--- src/rtl/riscv_fetch.sv ---
// Instruction fetch unit: issues sequential reads to a 1-cycle-latency instruction RAM
// and queues returned words with their PCs in a small FIFO for decode.
module riscv_fetch #(
    parameter logic [31:0] RESET_PC = 32'h0000_0000,
    parameter int          DEPTH    = 4
) (
    input  logic        clk,
    input  logic        reset,
    output logic        mem_re_o,
    output logic [31:0] mem_addr_o,
    input  logic [31:0] mem_data_i,
    input  logic        redirect_i,
    input  logic [31:0] redirect_pc_i,
    output logic        inst_valid_o,
    output logic [31:0] inst_o,
    output logic [31:0] inst_pc_o,
    input  logic        inst_ready_i,
    output logic        fault_o
);

    localparam int PTR_W = $clog2(DEPTH);
    localparam int CNT_W = PTR_W + 1;
    localparam logic [CNT_W:0] DEPTH_L = (CNT_W + 1)'(DEPTH);

    typedef enum logic [1:0] {
        IDLE = 2'd0,
        RUN  = 2'd1,
        HALT = 2'd2
    } state_t;

    state_t             state_r;
    logic [31:0]        pc_r;
    logic [31:0]        inflight_pc_r;
    logic               inflight_r;
    logic               fault_r;
    logic [PTR_W-1:0]   wr_ptr_r;
    logic [PTR_W-1:0]   rd_ptr_r;
    logic [CNT_W-1:0]   count_r;
    logic [31:0]        inst_mem_r [DEPTH];
    logic [31:0]        pc_mem_r   [DEPTH];

    logic               valid_s;
    logic               pop_s;
    logic               push_s;
    logic               issue_s;
    logic               redirect_s;
    logic               misaligned_s;
    logic [CNT_W:0]     occ_s;
    logic [CNT_W:0]     lim_s;

    // Handshake, issue and redirect decode; reset forces every output quiet.
    always_comb begin
        valid_s      = (count_r != {CNT_W{1'b0}}) && !reset;
        pop_s        = valid_s && inst_ready_i;
        redirect_s   = (state_r == RUN) && redirect_i && !reset;
        misaligned_s = redirect_s && (redirect_pc_i[1:0] != 2'b00);
        push_s       = inflight_r && !redirect_s;
        // An issue must leave room for itself after counting the response already in flight.
        occ_s        = {1'b0, count_r} + {{CNT_W{1'b0}}, inflight_r};
        lim_s        = DEPTH_L + {{CNT_W{1'b0}}, pop_s};
        issue_s      = !reset && (state_r == RUN) && !redirect_i && (occ_s < lim_s);
    end

    // Output drive: request address and head entry are zero whenever not valid.
    always_comb begin
        mem_re_o     = issue_s;
        inst_valid_o = valid_s;
        fault_o      = fault_r && !reset;
        if (issue_s) begin
            mem_addr_o = pc_r;
        end else begin
            mem_addr_o = 32'h0000_0000;
        end
        if (valid_s) begin
            inst_o    = inst_mem_r[rd_ptr_r];
            inst_pc_o = pc_mem_r[rd_ptr_r];
        end else begin
            inst_o    = 32'h0000_0000;
            inst_pc_o = 32'h0000_0000;
        end
    end

    // FSM, fetch pointer, in-flight tracking and buffer state.
    always_ff @(posedge clk) begin
        if (reset) begin
            state_r       <= IDLE;
            pc_r          <= RESET_PC;
            inflight_pc_r <= 32'h0000_0000;
            inflight_r    <= 1'b0;
            fault_r       <= 1'b0;
            wr_ptr_r      <= {PTR_W{1'b0}};
            rd_ptr_r      <= {PTR_W{1'b0}};
            count_r       <= {CNT_W{1'b0}};
            for (int i = 0; i < DEPTH; i++) begin
                inst_mem_r[i] <= 32'h0000_0000;
                pc_mem_r[i]   <= 32'h0000_0000;
            end
        end else begin
            case (state_r)
                IDLE: state_r <= RUN;
                RUN: begin
                    if (misaligned_s) begin
                        state_r <= HALT;
                        fault_r <= 1'b1;
                    end else begin
                        state_r <= RUN;
                    end
                end
                HALT:    state_r <= HALT;
                default: state_r <= IDLE;
            endcase

            if (redirect_s) begin
                // Redirect wins over push/pop: flush queue and forget the outstanding response.
                count_r    <= {CNT_W{1'b0}};
                wr_ptr_r   <= {PTR_W{1'b0}};
                rd_ptr_r   <= {PTR_W{1'b0}};
                inflight_r <= 1'b0;
                if (!misaligned_s) begin
                    pc_r <= redirect_pc_i;
                end
            end else begin
                inflight_r <= issue_s;
                if (issue_s) begin
                    inflight_pc_r <= pc_r;
                    pc_r          <= pc_r + 32'd4;
                end
                if (push_s) begin
                    inst_mem_r[wr_ptr_r] <= mem_data_i;
                    pc_mem_r[wr_ptr_r]   <= inflight_pc_r;
                    wr_ptr_r             <= wr_ptr_r + PTR_W'(1);
                end
                if (pop_s) begin
                    rd_ptr_r <= rd_ptr_r + PTR_W'(1);
                end
                case ({push_s, pop_s})
                    2'b10:   count_r <= count_r + CNT_W'(1);
                    2'b01:   count_r <= count_r - CNT_W'(1);
                    default: count_r <= count_r;
                endcase
            end
        end
    end

endmodule

--- config.mk ---
export PLATFORM = asap7
export DESIGN_NAME = riscv_fetch
export DESIGN_NICKNAME = d
export VERILOG_FILES = /design/src/rtl/riscv_fetch.sv
export SDC_FILE = /design/constraint.sdc
export NUM_CORES = 1
export LEC_CHECK = 0
export BUFFER_PORTS_ARGS = -buffer_cell BUFx2_ASAP7_75t_R
export CORE_ASPECT_RATIO = 0.7
export CORE_MARGIN = 1.5
export CORE_UTILIZATION = 50
export CORNER = WC
export CTS_BUF_LIST = BUFx16f_ASAP7_75t_R
export DETAILED_ROUTE_END_ITERATION = 12
export PLACE_DENSITY = 0.76
export SLEW_MARGIN = 20
export SYNTH_ARGS = -nofsm -noshare
export SYNTH_HDL_FRONTEND = slang
export SYNTH_SLANG_ARGS = --single-unit
--- constraint.sdc ---
# times in ps, capacitances in fF
create_clock -name clk -period 1080 [get_ports clk]
set_clock_uncertainty 10 [all_clocks]
set_input_delay 162 -clock clk [delete_from_list [all_inputs] [get_ports clk]]
set_output_delay 162 -clock clk [all_outputs]
set_load 2 [all_outputs]
== Yosys cells after proc, flatten, opt, wreduce, memory -nomap -nowiden ==
Memories as Yosys holds them, arrays and structs flattened. A register that Yosys moved wholly into a read port is not among the register bits.
Cells that the tools add are included.

* Register bits: 75
* Memory bits (writable): 256
* Output and inout bits: 99
* Logic and storage cells: 73
* Memories kept: 2

{| class="wikitable"
|+ Memories
! name !! words !! bits a word !! read ports !! clocked after memory_dff !! wr ports !! RTL line !! RTL
|-
| inst_mem_r || 4 || 32 || 1 || 1 || 4 || 39 || <nowiki>logic [31:0] inst_mem_r [DEPTH];</nowiki>
|-
| pc_mem_r || 4 || 32 || 1 || 1 || 4 || 40 || <nowiki>logic [31:0] pc_mem_r [DEPTH];</nowiki>
|}

* Add/subtract/negate cells: 7
* Order comparisons: 1
* Eq/ne operators: 5
* Muxes and demuxes: 25
* Bitwise operators: 1
* Reductions and logical operators: 24

{| class="wikitable"
|+ Operator list
! cell !! number
|-
| $mux 32 || 8
|-
| $reduce_or 32->1 || 2
|-
| $add 32x3->32 const B || 1
|-
| $mux 2 || 7
|-
| $logic_and 1x1->1 || 10
|-
| $mux 1 || 8
|-
| $pmux 2 s3 || 1
|-
| $pmux 3 s2 || 1
|-
| $reduce_and 2->1 || 3
|-
| $reduce_bool 2->1 || 3
|-
| $add 2x1->2 const B || 2
|-
| $add 3x1->4 || 1
|-
| $add 3x1->4 const A || 1
|-
| $eq 2x1->1 const B || 2
|-
| $eq 2x2->1 const B || 2
|-
| $lt 4x4->1 || 1
|-
| $add 3x1->3 const B || 1
|-
| $logic_not 1->1 || 3
|-
| $reduce_bool 3->1 || 1
|-
| $sub 3x1->3 const B || 1
|-
| $logic_not 2->1 || 1
|-
| $ne 2x2->1 const B || 1
|-
| $reduce_or 2->1 || 1
|-
| $not 1->1 || 1
|}

== Depth between registers and ports, before layout ==
Gate-level depths: netlist of run 1.

* Depth in word-level cells: 11
* Depth in mapped cells: 8
* Depth with buffers taken out: 6

== Worst setup path after synthesis of run 1 ==
Ideal clock, no wire load.

* Path kind: input -> output
* Start point: in reset
* End point: out mem_re_o
* Data arrival time: 402.5 ps
* Data required time: 908.0 ps
* Setup slack: 505.5 ps
* Cell stages on the path: 5
* Path buffers: 1
* Path through: INVx1 AND5x2 NAND2x1 INVx1 BUFx3

* Cells in the longest elaborated chain, start to end: 6
* Elaborated cells between the ends (all ways): 8
* Those cells by class: 1 x add/sub; 1 x order compare; 6 x reduce/logical

{| class="wikitable"
|+ RTL lines
! what !! RTL line !! RTL
|-
| start: declaration || 8 || <nowiki>input logic reset,</nowiki>
|-
| $logic_not 1->1 (*) || 53, 61 ||
|-
| $logic_and 1x1->1 || 53 || <nowiki>valid_s = (count_r != {CNT_W{1'b0}}) && !reset;</nowiki>
|-
| $logic_and 1x1->1 || 54 || <nowiki>pop_s = valid_s && inst_ready_i;</nowiki>
|-
| $add 3x1->4 || 60 || <nowiki>lim_s = DEPTH_L + {{CNT_W{1'b0}}, pop_s};</nowiki>
|-
| $lt 4x4->1 || 61 || <nowiki>issue_s = !reset && (state_r == RUN) && !redirect_i && (occ_s < lim_s);</nowiki>
|-
| $logic_and 1x1->1 (*) || 61 ||
|-
| end: declaration || 9 || <nowiki>output logic mem_re_o,</nowiki>
|}

Every way passes the cells marked *; elsewhere a longest branch is shown, timed or not.

==> results_tabular.tex, run 1 <==
\begin{tabular}{lr}
\hline
Metric & Value \\
\hline
\multicolumn{2}{l}{\textbf{Hold path}} \\
\quad Launch instance of the worst min-delay path & inst\_mem\_r[3][25]\$\_DFFE\_PP\_ \\
\quad Class of the tightest hold or removal check & flop to flop \\
\multicolumn{2}{l}{\textbf{GRT}} \\
\quad Overflow left after global routing & 0 \\
\quad Total GRT Usage & between 10\% and 20\% \\
\quad Largest net degree at the start of global routing & 85 \\
\quad Via count of the first global-routing pass & 15700 \\
\quad First-pass GRT wire length & 8670 um \\
\multicolumn{2}{l}{\textbf{Detailed routing}} \\
\quad Detailed-route DRC error count & 0 \\
\quad First-pass iteration count of the detailed router & 4 \\
\quad Average via count per standard cell & just over 8 \\
\quad Final antenna-violating net count & 0 \\
\quad Via Count & 17600 \\
\quad Routed len/inst & about 2.7 um \\
\quad Final WL & 5730 um \\
\quad First DRT Iteration DRCs & between 400 and 500 \\
\multicolumn{2}{l}{\textbf{Synthesis}} \\
\quad Post-synth cell types & 36 \\
\quad Asr flop ratio synth & 0\% \\
\quad Post-synth top cells & 333 x DFFHQNx1\_ASAP7\_75t\_R, 232 x OAI21x1\_ASAP7\_75t\_R, 199 x INVx1\_ASAP7\_75t\_R \\
\quad Xor-xnor portion of the synthesized cell area & 0.332\% \\
\quad Ranking of synthesized cells by area & DFFHQNx1\_ASAP7\_75t\_R 40\%, OAI21x1\_ASAP7\_75t\_R 11\%, OR3x1\_ASAP7\_75t\_R 6.7\%, OA211x2\_ASAP7\_75t\_R 6.6\%, OA21x2\_ASAP7\_75t\_R 6.2\% \\
\quad Yosys warns & 1 \\
\quad Sequential cell area fraction in the yosys report & between 40\% and 50\% \\
\quad Cell with the most instances after synthesis & DFFHQNx1\_ASAP7\_75t\_R \\
\quad Share of the synthesized area in the top cell type & 40.2\% \\
\quad Summed instance area of the synthesized netlist & $\sim$240 um2 \\
\quad Average size of a mapped cell & $\sim$0.13 um2 \\
\quad Combinational family with the most area after synthesis & compound AO/OA/AOI/OAI gates \\
\quad Dominant register cell in the synthesized netlist & DFFHQNx1\_ASAP7\_75t\_R \\
\quad Flip-flop and latch count after synthesis & 333 \\
\quad Mapped Cells & 1902 \\
\quad Net count after synthesis & just under 2000 \\
\quad Compound-Gate Fraction of Synth Area & 29.0\% \\
\quad Synthesized-area fraction occupied by and/or/nand/nor cells & 20.9\% \\
\quad Library cell occupying the most area in the post-synthesis netlist & DFFHQNx1\_ASAP7\_75t\_R \\
\quad Post-synthesis adder-cell area fraction & 0\% \\
\multicolumn{2}{l}{\textbf{Critical path}} \\
\quad Cell family with most CP delay & buffers and inverters \\
\quad Critical path data arrival time & 625 ps \\
\quad Slowest stage cell on the critical path & DFFHQNx3\_ASAP7\_75t\_R \\
\quad Worst Path Class, Setup & flop to output pin \\
\quad Critical path data required time & a little over 900 ps \\
\quad Largest stage delay on the critical path & 169 ps \\
\quad Launch point of the worst reg-to-reg path & count\_r[1]\$\_SDFFE\_PP0P\_ \\
\quad Type of origin of the critical path & flop \\
\quad Crit-path cells & BUFx5 > NAND2x1 > OA211x2 > OA21x2 > BUFx2 \\
\quad Worst setup EP type & output pin \\
\quad CP Buf/Inv Count & 2 \\
\quad Critical path peak fanout & 80 \\
\multicolumn{2}{l}{\textbf{Clock tree}} \\
\quad Hold-fix buffers at CTS & 0 \\
\quad Maximum root-to-sink buffer count & 3 \\
\quad TritonCTS buffer count & 19 \\
\quad CTS tree & built \\
\quad Post-CTS Setup Repair Bufs & 0 \\
\quad Post-CTS Resized & 0 \\
\quad Root buf cell & BUFx16f\_ASAP7\_75t\_R \\
\quad Number of levels the H-tree was split into & 1 \\
\quad Latest clock arrival within the worst-skew pair & 99 ps \\
\quad Number of sinks driven by the clock tree & 333 \\
\quad Register clock-pin slew on the reported worst setup and hold paths & 23 ps \\
\multicolumn{2}{l}{\textbf{Placed design}} \\
\quad Number of placed instances with taps included & 2079 \\
\quad Post-Place Setup Slack & 286 ps \\
\quad Placed inst area & $\sim$250 um2 \\
\quad Number of buffers added on ports & 166 \\
\quad Detailed Place HPWL & between 3000 and 4000 um \\
\quad Global placement routability congestion & approximately 0.57 \\
\multicolumn{2}{l}{\textbf{Layout}} \\
\quad Area of all placed cells without fillers & 257 um2 \\
\quad Number of nets in the layout & 2010 \\
\quad Fillers & 2393 \\
\quad Area overhead of the layout relative to synthesis & 6.50\% \\
\quad Number of cells in the finished layout apart from fillers & 2122 \\
\quad Fraction of final layout cells sized beyond drive strength 1 & 28.8\% \\
\quad Share of the core filled with cells & 54.2\% \\
\quad ANT cells & 0 \\
\multicolumn{2}{l}{\textbf{Die}} \\
\quad Floorplan row count & 67 \\
\quad I/O pin total & around 170 \\
\quad Core region area & 474 um2 \\
\quad Effective utilization at floorplan & 50.9\% \\
\quad Area of the die & approximately 630 um2 \\
\quad Die boundary height & roughly 21 um \\
\quad Width of the die & around 29 um \\
\multicolumn{2}{l}{\textbf{Timing}} \\
\quad Setup repair after global routing missed its margin & false \\
\quad Worst hold slack across all endpoints & 65.6 ps \\
\quad Rel. slew slack & 20.1\% \\
\quad Post-route setup TNS & 0 ps \\
\quad Final Max Slew Viols & 0 \\
\quad Min Tclk post-route & 797 ps \\
\quad Total count of hold-check failures in the final report & 0 \\
\quad Slack of the critical path & 283 ps \\
\quad Final setup violating endpoints & 0 \\
\quad Fmax & between 1 and 1.5 GHz \\
\quad Slew at the pin with the worst max-slew slack & 256 ps \\
\quad Final clock period utilization by the worst path & between 70\% and 80\% \\
\multicolumn{2}{l}{\textbf{Job}} \\
\quad Max-cap check violation count & 0 \\
\multicolumn{2}{l}{\textbf{Power}} \\
\quad Static leakage & 3800 nW \\
\quad Overall power & 0.531 mW \\
\quad Peak supply drop & $\sim$1.2 mV \\
\quad P per Cell Area & 2070 nW/um2 \\
\multicolumn{2}{l}{\textbf{Status}} \\
\quad Status & completed \\
\hline
\end{tabular}
final cells by class:
type	instances	area, um2	share of cell area, %
clock buffers	19	6.09	2.37
clock inverters	14	0.831	0.323
inverters	199	8.82	3.43
multi-input cells	1182	121	47.2
flip-flops and latches	333	97.2	37.8
well taps	168	4.90	1.91
repair buffers	207	17.9	6.96
metal layers:
layer	track usage [%]	wire, um	vias up
M7	0	0	-
M5	1.45	145	0
M6	0	0	0
M3	21.0	2710	1155
M1	-	-	6641
M2	26.7	2260	9688
M4	2.23	613	161
state kept, by name, summed over array words and instances, names as in the netlist, named ones only:
| signal | flops |
|---|---|
| count_r | 3 |
| inst_mem_r | 128 |
| pc_mem_r | 128 |
| state_r | 2 |
| wr_ptr_r | 2 |
| pc_r | 32 |
| fault_r | 1 |
| rd_ptr_r | 2 |
| inflight_pc_r | 32 |
| inflight_r | 1 |
placed cells by master, fill, tap and decap left out, types with 6 or more instances in the layout:
master                Yosys  final
DFFHQNx1_ASAP7_75t_R    333    330
OAI21x1_ASAP7_75t_R     232    232
INVx1_ASAP7_75t_R       199    200
OR3x1_ASAP7_75t_R       186    186
BUFx2_ASAP7_75t_R       173    174
NAND2x1_ASAP7_75t_R     155    155
OA21x2_ASAP7_75t_R      146    146
OA211x2_ASAP7_75t_R     136    136
OR4x1_ASAP7_75t_R        79     79
AO21x1_ASAP7_75t_R       66     66
NOR2x1_ASAP7_75t_R       52     52
AND3x1_ASAP7_75t_R       31     31
BUFx16f_ASAP7_75t_R       0     24
AOI21x1_ASAP7_75t_R      22     22
OR2x2_ASAP7_75t_R        12     12
BUFx5_ASAP7_75t_R         0     11
AND2x2_ASAP7_75t_R       10     10
AO32x1_ASAP7_75t_R        9      9
OR5x1_ASAP7_75t_R         7      7
INVx2_ASAP7_75t_R         0      7
AND4x1_ASAP7_75t_R        6      6
BUFx3_ASAP7_75t_R         8      6
where the power goes:
part | total (mW) | internal [mW] | switching (mW)
Sequential | 0.296 | 0.292 | 0.00359
Clock | 0.197 | 0.0978 | 0.0990
Combinational | 0.0382 | 0.0127 | 0.0227
Total | 0.531 | 0.402 | 0.125
cell families (layout without fill, tap and decap cells):
kind of cell	Yosys count	in the layout
flops	333	333
xor+xnor	5	5
buf+inv	387	439
compound gates	626	626
simple gates	551	551
worst paths after layout:
check / end / slack, ps / cells past startpoint
setup reg to reg: inflight_pc_r[28]$_SDFFE_PP0P_ / 426 / 9
hold / removal: inst_mem_r[3][25]$_DFFE_PP_ / 66 / 1
hold reg to reg: inst_mem_r[3][25]$_DFFE_PP_ / 66 / 1
setup / recovery: inst_o[2] / 283 / 5
(Power assumes the default switching activity.)
==> inputs of run 2 (changes only) <==
- clock period: 1080 -> 819 ps (I/O delays scaled with it)
==> results_tabular.tex, run 2 (synthesis results as in run 1) <==
\begin{tabular}{lr}
\hline
Metric & Value \\
\hline
\multicolumn{2}{l}{\textbf{Status}} \\
\quad Status & completed \\
\multicolumn{2}{l}{\textbf{Layout}} \\
\quad ANT cells & 0 (unchanged) \\
\quad Fraction of final layout cells sized beyond drive strength 1 & 29.3\% (+0.51 points) \\
\quad Largest regs & inst\_mem\_r: 128 flops, pc\_mem\_r: 128 flops \\
\quad Number of nets in the layout & 2018 (+0.40\%) \\
\quad Most frequent standard cell in the layout excluding fill and tap cells & DFFHQNx1\_ASAP7\_75t\_R \\
\quad Area overhead of the layout relative to synthesis & 7.24\% \\
\quad Most frequent cells in the layout & 330 x DFFHQNx1\_ASAP7\_75t\_R, 232 x OAI21x1\_ASAP7\_75t\_R, 195 x INVx1\_ASAP7\_75t\_R, 186 x OR3x1\_ASAP7\_75t\_R, 183 x BUFx2\_ASAP7\_75t\_R \\
\multicolumn{2}{l}{\textbf{Clock tree}} \\
\quad Post-CTS Resized & 0 (unchanged) \\
\quad Number of sinks driven by the clock tree & 333 (unchanged) \\
\quad Maximum root-to-sink buffer count & 3 (unchanged) \\
\quad CTS tree & built \\
\quad Root buf cell & BUFx16f\_ASAP7\_75t\_R \\
\quad Register clock-pin slew on the reported worst setup and hold paths & 28 ps (+5 ps) \\
\quad Number of levels the H-tree was split into & 1 (unchanged) \\
\quad Post-CTS Setup Repair Bufs & 0 (unchanged) \\
\quad Hold-fix buffers at CTS & 0 (unchanged) \\
\quad TritonCTS buffer count & 19 (unchanged) \\
\quad Latest clock arrival within the worst-skew pair & 100 ps (about the same) \\
\multicolumn{2}{l}{\textbf{Critical path}} \\
\quad Critical path data required time & 686 ps (-222 ps) \\
\quad R2R depth & 6 (-3) \\
\quad Largest stage delay on the critical path & 178 ps (+9 ps) \\
\quad Crit-path cells & BUFx6f > NAND2x1 > OA211x2 > OA21x2 > BUFx2 \\
\quad Type of origin of the critical path & flop \\
\quad Register-to-register path setup slack & 201 ps (-224 ps) \\
\quad Slowest stage cell on the critical path & DFFHQNx3\_ASAP7\_75t\_R \\
\quad Critical path peak fanout & 54 (-33\%) \\
\quad Critical path data arrival time & 582 ps (-43 ps) \\
\quad Worst Path Class, Setup & flop to output pin \\
\quad Launch point of the worst reg-to-reg path & state\_r[1]\$\_SDFF\_PP0\_ \\
\quad Endpoint of the most critical register-to-register path & inst\_mem\_r[0][25]\$\_SDFFCE\_PN0P\_ \\
\quad Worst setup EP type & output pin \\
\multicolumn{2}{l}{\textbf{GRT}} \\
\quad Overflow left after global routing & 0 (unchanged) \\
\quad Total GRT Usage & 10.8\% (+0.23 points) \\
\quad Via count of the first global-routing pass & 15900 (+1.5\%) \\
\quad Largest net degree at the start of global routing & 94 (+11\%) \\
\quad First-pass GRT wire length & 8840 um (+1.9\%) \\
\multicolumn{2}{l}{\textbf{Power}} \\
\quad Static leakage & 3840 nW (+1.0\%) \\
\quad Overall power & 0.721 mW (+36\%) \\
\quad P per Cell Area & 2790 nW/um2 (+35\%) \\
\quad Peak supply drop & 1.66 mV (+44\%) \\
\multicolumn{2}{l}{\textbf{Placed design}} \\
\quad Number of buffers added on ports & 166 (unchanged) \\
\quad Detailed Place HPWL & 3730 um (+3.1\%) \\
\quad Global placement routability congestion & 0.581 (+1.9\%) \\
\multicolumn{2}{l}{\textbf{Detailed routing}} \\
\quad Detailed-route DRC error count & 0 (unchanged) \\
\quad Final WL & 5820 um (+1.6\%) \\
\quad First-pass iteration count of the detailed router & 4 (unchanged) \\
\quad First DRT Iteration DRCs & 591 (+24\%) \\
\quad Via Count & 17900 (+1.2\%) \\
\quad Final antenna-violating net count & 0 (unchanged) \\
\quad Routed len/inst & 2.73 um (+1.3\%) \\
\quad Average via count per standard cell & 8.39 (+0.91\%) \\
\multicolumn{2}{l}{\textbf{Timing}} \\
\quad Setup repair after global routing missed its margin & false \\
\quad Post-route setup TNS & 0 ps (unchanged) \\
\quad Min Tclk post-route & 715 ps \\
\quad Rel. slew slack & 8.82\% (-11 points) \\
\quad Fmax & between 1 and 1.5 GHz \\
\quad Final clock period utilization by the worst path & between 80\% and 90\% \\
\quad Final Max Slew Viols & 0 (unchanged) \\
\quad Slew at the pin with the worst max-slew slack & 292 ps (+36.0 ps) \\
\quad Total count of hold-check failures in the final report & 0 (unchanged) \\
\quad Final setup violating endpoints & 0 (unchanged) \\
\multicolumn{2}{l}{\textbf{Die}} \\
\quad I/O pin total & 167 (unchanged) \\
\quad Width of the die & 29.3 um (unchanged) \\
\quad Effective utilization at floorplan & 50.9\% (unchanged) \\
\quad Floorplan row count & 67 (unchanged) \\
\quad Core region area & 474 um2 (unchanged) \\
\quad Area of the die & 625 um2 (unchanged) \\
\quad Die boundary height & 21.4 um (unchanged) \\
\multicolumn{2}{l}{\textbf{Hold path}} \\
\quad Endpoint of the worst hold-timing path & inst\_mem\_r[2][21]\$\_SDFFCE\_PN0P\_ \\
\quad Class of the tightest hold or removal check & primary input to flop \\
\quad Launch instance of the worst min-delay path & mem\_data\_i[21] \\
\quad Cells on Worst Hold Path & 2 (+1) \\
\multicolumn{2}{l}{\textbf{Job}} \\
\quad Max-cap check violation count & 0 (unchanged) \\
\hline
\end{tabular}
[run 2: per-stage QoR]
stage                     cell area [um2]  instances  utilization (%)  setup slack, ps  hold slack [ps]
final                                 259       2129             54.6              104             49.6
after floorplan                       241       1902                -              321             64.1
after CTS                             256       2119             54.1              111             43.7
after global placement                248       2087             52.4              171             65.5
after global routing                  259       2129             54.6             83.2             42.4
after detailed placement              248       2087             52.4              163             66.4
[run 2: final cells by class]
class | instances | area, um2
fill | 2419 | 215
multi-input combinational | 1182 | 121
sequential | 333 | 97.2
timing repair buffer | 215 | 18.5
inverter | 199 | 8.82
clock buffer | 21 | 6.74
tap | 168 | 4.90
clock inverter | 11 | 1.36
[run 2: worst max-delay path by stage]
stage / startpoint / endpoint / slack, ps
after global placement: reset / inst_mem_r[0][28]$_SDFFCE_PN0P_ / 171
after detailed placement: reset / inst_mem_r[0][25]$_SDFFCE_PN0P_ / 163
after CTS: flop / inst_o[5] / 111
after floorplan: reset / inst_mem_r[3][0]$_DFFE_PP_ / 321
final: flop / inst_pc_o[27] / 104
after global routing: flop / inst_pc_o[27] / 83
[run 2: routing by layer]
metal  share of wire (%)  global-route usage, %  wire, um  vias to the layer above
M1                     -                      -         -                     6656
M2                    40                   27.2      2300                     9805
M3                    46                   21.1      2700                     1243
M4                    11                   2.70       648                      161
M5                   2.9                   1.70       171                        0
M6                     0                      0         0                        0
M7                     0                      0         0                        -
[run 2: report_power, final]
group / switching [mW] / internal [mW] / total [mW]
Sequential: 0.00434 / 0.384 / 0.390
Clock: 0.138 / 0.144 / 0.282
Combinational: 0.0304 / 0.0168 / 0.0500
[run 2: worst max-delay path: cells and delay by family, from the launching register on]
| kind | cells | cell delay (ps) |
|---|---|---|
| AOI/OAI and AO/OA | 2 | 98 |
| buffers and inverters | 2 | 131 |
| and+or+nand+nor | 1 | 28 |
| DFF | 1 | 178 |
==> inputs of run 3 (changes only) <==
- ABC_AREA: default -> 1
==> results_tabular.tex, run 3 <==
\begin{tabular}{lr}
\hline
Metric & Value \\
\hline
\multicolumn{2}{l}{\textbf{Status}} \\
\quad Status & completed \\
\multicolumn{2}{l}{\textbf{GRT}} \\
\quad First-pass GRT wire length & 8430 um (-4.5\%) \\
\quad Largest net degree at the start of global routing & 65 (-31\%) \\
\quad Overflow left after global routing & 0 (unchanged) \\
\quad Via count of the first global-routing pass & 15600 (-1.9\%) \\
\quad Total GRT Usage & 10.2\% (-0.60 points) \\
\multicolumn{2}{l}{\textbf{Power}} \\
\quad Clock share of power & 36.7\% (-2.3 points) \\
\quad Switching power of the nets & 0.188 mW (+9.2\%) \\
\quad Static leakage & 3610 nW (-6.0\%) \\
\quad Switching share of total power & 25.5\% (+1.6 points) \\
\quad P per Cell Area & 2780 nW/um2 (-0.42\%) \\
\quad Peak supply drop & 1.57 mV (-5.3\%) \\
\quad Relative contribution of sequential cells to total power & 53.3\% (-0.7 points) \\
\quad Logic gate share of total power & 10.0\% (+3.1 points) \\
\quad Internal portion of total power & 0.547 mW (+0.38\%) \\
\multicolumn{2}{l}{\textbf{Die}} \\
\quad Core region area & 488 um2 (+3.0\%) \\
\quad Die boundary height & 21.6 um (+1.2\%) \\
\quad Floorplan row count & 68 (+1.5\%) \\
\quad Area of the die & 641 um2 (+2.4\%) \\
\quad Width of the die & 29.6 um (+1.2\%) \\
\quad Effective utilization at floorplan & 50.8\% (-0.094 points) \\
\quad I/O pin total & 167 (unchanged) \\
\multicolumn{2}{l}{\textbf{Critical path}} \\
\quad Worst Path Class, Setup & flop to output pin \\
\quad R2R depth & 10 (+4) \\
\quad Critical path data required time & 686 ps (about the same) \\
\quad Critical path data arrival time & 661 ps (+79 ps) \\
\quad Type of origin of the critical path & flop \\
\quad Slowest stage cell on the critical path & DFFHQNx3\_ASAP7\_75t\_R \\
\quad Worst setup EP type & output pin \\
\quad Critical path peak fanout & 53 (-1.9\%) \\
\quad Crit-path cells & INVx5 > BUFx5 > AO21x1 > AO21x1 > AOI21x1 > BUFx2 \\
\quad Largest stage delay on the critical path & 177 ps (about the same) \\
\quad Critical Path Most Common Cell & AO21x1\_ASAP7\_75t\_R \\
\multicolumn{2}{l}{\textbf{Detailed routing}} \\
\quad Via Count & 16900 (-5.5\%) \\
\quad Final WL & 5530 um (-5.0\%) \\
\quad Routed len/inst & 2.57 um (-5.8\%) \\
\quad First DRT Iteration DRCs & 357 (-40\%) \\
\quad Length of routed M3 wiring & 2580 um (-4.5\%) \\
\quad M4 routed WL & 562 um (-13\%) \\
\quad M2 layer wirelength in the final routing & 2210 um (-4.0\%) \\
\quad First-pass iteration count of the detailed router & 4 (unchanged) \\
\quad Detailed-route DRC error count & 0 (unchanged) \\
\quad Final antenna-violating net count & 0 (unchanged) \\
\quad Average via count per standard cell & 7.86 (-6.3\%) \\
\multicolumn{2}{l}{\textbf{Timing}} \\
\quad Slack of the critical path & 25.2 ps (-79.3 ps) \\
\quad Slew at the pin with the worst max-slew slack & 258 ps (-33.6 ps) \\
\quad Final Max Slew Viols & 0 (unchanged) \\
\quad Post-route setup TNS & 0 ps (unchanged) \\
\quad Setup repair after global routing missed its margin & false \\
\quad Final setup violating endpoints & 0 (unchanged) \\
\quad Fmax & 1.26 GHz (-10\%) \\
\quad Rel. slew slack & 19.3\% (+11 points) \\
\quad Final clock period utilization by the worst path & 96.9\% (+9.7 points) \\
\quad Worst hold slack across all endpoints & 41.4 ps (-8.19 ps) \\
\quad Min Tclk post-route & 794 ps (+79.3 ps) \\
\quad Total count of hold-check failures in the final report & 0 (unchanged) \\
\multicolumn{2}{l}{\textbf{Synthesis}} \\
\quad Post-synthesis adder-cell area fraction & 0\% (unchanged) \\
\quad Post-synth top cells & 333 x DFFHQNx1\_ASAP7\_75t\_R, 316 x AO21x1\_ASAP7\_75t\_R, 236 x OAI21x1\_ASAP7\_75t\_R \\
\quad Compound-Gate Fraction of Synth Area & 31.1\% (+2.1 points) \\
\quad Library cell occupying the most area in the post-synthesis netlist & DFFHQNx1\_ASAP7\_75t\_R \\
\quad Combinational family with the most area after synthesis & compound AO/OA/AOI/OAI gates \\
\quad Asr flop ratio synth & 0\% (unchanged) \\
\quad Summed instance area of the synthesized netlist & 248 um2 (+2.8\%) \\
\quad Share of the synthesized area in the top cell type & 39.2\% (-1.1 points) \\
\quad Synthesized-area fraction occupied by and/or/nand/nor cells & 22.0\% (+1.1 points) \\
\quad Net count after synthesis & 1946 (-1.2\%) \\
\quad Average size of a mapped cell & 0.132 um2 (+4.1\%) \\
\quad Cell with the most instances after synthesis & DFFHQNx1\_ASAP7\_75t\_R \\
\quad Sequential cell area fraction in the yosys report & 39.2\% (-1.1 points) \\
\quad Mapped Cells & 1878 (-1.3\%) \\
\quad Post-synth cell types & 27 (-25\%) \\
\quad Xor-xnor portion of the synthesized cell area & 0.712\% (+0.38 points) \\
\quad Dominant register cell in the synthesized netlist & DFFHQNx1\_ASAP7\_75t\_R \\
\quad Flip-flop and latch count after synthesis & 333 (unchanged) \\
\quad Ranking of synthesized cells by area & DFFHQNx1\_ASAP7\_75t\_R 39\%, AO21x1\_ASAP7\_75t\_R 11\%, OAI21x1\_ASAP7\_75t\_R 11\%, NAND2x1\_ASAP7\_75t\_R 6.9\%, AOI21x1\_ASAP7\_75t\_R 5.3\% \\
\quad Yosys warns & 1 (unchanged) \\
\multicolumn{2}{l}{\textbf{Placed design}} \\
\quad Global placement routability congestion & 0.590 (+1.5\%) \\
\quad Detailed Place HPWL & 3700 um (-0.81\%) \\
\quad Post-Place Setup Slack & 122 ps (-40.8 ps) \\
\quad Number of buffers added on ports & 166 (unchanged) \\
\multicolumn{2}{l}{\textbf{Clock tree}} \\
\quad Latest clock arrival within the worst-skew pair & 104 ps (+5 ps) \\
\quad CTS tree & built \\
\quad Root buf cell & BUFx16f\_ASAP7\_75t\_R \\
\quad TritonCTS buffer count & 19 (unchanged) \\
\quad Post-CTS Setup Repair Bufs & 0 (unchanged) \\
\quad Number of sinks driven by the clock tree & 333 (unchanged) \\
\quad Post-CTS Resized & 0 (unchanged) \\
\quad Maximum root-to-sink buffer count & 3 (unchanged) \\
\quad Hold-fix buffers at CTS & 0 (unchanged) \\
\quad Register clock-pin slew on the reported worst setup and hold paths & 27 ps (about the same) \\
\quad Number of levels the H-tree was split into & 1 (unchanged) \\
\multicolumn{2}{l}{\textbf{Layout}} \\
\quad Largest regs & inst\_mem\_r: 128 flops, pc\_mem\_r: 128 flops \\
\quad Area overhead of the layout relative to synthesis & 7.36\% \\
\quad Fraction of final layout cells sized beyond drive strength 1 & 21.1\% (-8.1 points) \\
\quad Number of nets in the layout & 2034 (+0.79\%) \\
\quad ANT cells & 0 (unchanged) \\
\quad Most frequent cells in the layout & 331 x DFFHQNx1\_ASAP7\_75t\_R, 313 x AO21x1\_ASAP7\_75t\_R, 236 x OAI21x1\_ASAP7\_75t\_R, 195 x NAND2x1\_ASAP7\_75t\_R, 182 x BUFx2\_ASAP7\_75t\_R \\
\quad Most frequent standard cell in the layout excluding fill and tap cells & DFFHQNx1\_ASAP7\_75t\_R \\
\multicolumn{2}{l}{\textbf{Hold path}} \\
\quad Cells on Worst Hold Path & 3 (+1) \\
\quad Class of the tightest hold or removal check & primary input to flop \\
\multicolumn{2}{l}{\textbf{Job}} \\
\quad Max-cap check violation count & 0 (unchanged) \\
\hline
\end{tabular}
run 3: cell types whose count changed in the layout (fill, tap and decap cells not counted), moves of 90 or more:
cell | previous run | this run
AND2x2_ASAP7_75t_R | 10 | 113
OR3x1_ASAP7_75t_R | 186 | 2
AO21x1_ASAP7_75t_R | 66 | 313
AOI21x1_ASAP7_75t_R | 22 | 112
OA21x2_ASAP7_75t_R | 146 | 5
OA211x2_ASAP7_75t_R | 136 | 0
run 3: cells by family after synthesis:
group           Yosys count
compound gates          725
xor+xnor                 11
buf+inv                 266
flops                   333
simple gates            543
run 3: critical path, delay by kind of cell, from the launching register on:
kind | cells | cell delay (ps)
buffers and inverters | 3 | 248
AO/OA/AOI/OAI | 3 | 90
flip-flops | 1 | 177
run 3: final timing paths:
check	from	to	slack [ps]
max	flop	inst_pc_o[0]	25
min	redirect_pc_i[8]	pc_r[8]$_SDFFE_PP0P_	41
max reg2reg	state_r[1]$_SDFF_PP0_	inst_mem_r[1][2]$_SDFFCE_PN0P_	180
min reg2reg	inflight_pc_r[13]$_SDFFE_PP0P_	pc_mem_r[2][13]$_SDFFCE_PN0P_	61
run 3: layout make-up:
| type | instances | area [um2] |
|---|---|---|
| inverters | 120 | 5.44 |
| flip-flops and latches | 333 | 97.2 |
| repair buffers | 213 | 17.6 |
| fillers | 2397 | 222 |
| clock buffers | 20 | 6.42 |
| clock inverters | 12 | 1.09 |
| well taps | 171 | 4.99 |
| multi-input cells | 1279 | 133 |
run 3: routing by layer:
layer	vias to the layer above	share of wire (%)	GRT usage [%]
M7	-	0	0
M6	0	0	0
M5	0	3.2	1.88
M4	179	10	2.20
M3	1015	47	19.8
M2	9269	40	26.0
M1	6424	-	-
run 3: power by group through the flow:
stage	combinational (mW)	sequential, mW	clock (mW)
final	0.0741	0.394	0.271
after global placement	0.0716	0.407	0
after detailed placement	0.0726	0.407	0
after global routing	0.0774	0.394	0.284
after CTS	0.0727	0.394	0.273
after floorplan	0.0606	0.405	0
run 3: per-stage QoR:
step | power [mW] | instances | utilization (%) | area, um2
6_report | 0.739 | 2148 | 54.6 | 266
5_1_grt | 0.755 | 2148 | 54.6 | 266
4_1_cts | 0.739 | 2140 | 54.2 | 265
3_5_place_dp | 0.479 | 2108 | 52.7 | 257
3_3_place_gp | 0.478 | 2106 | 52.6 | 257
2_1_floorplan | 0.466 | 1878 | - | 248
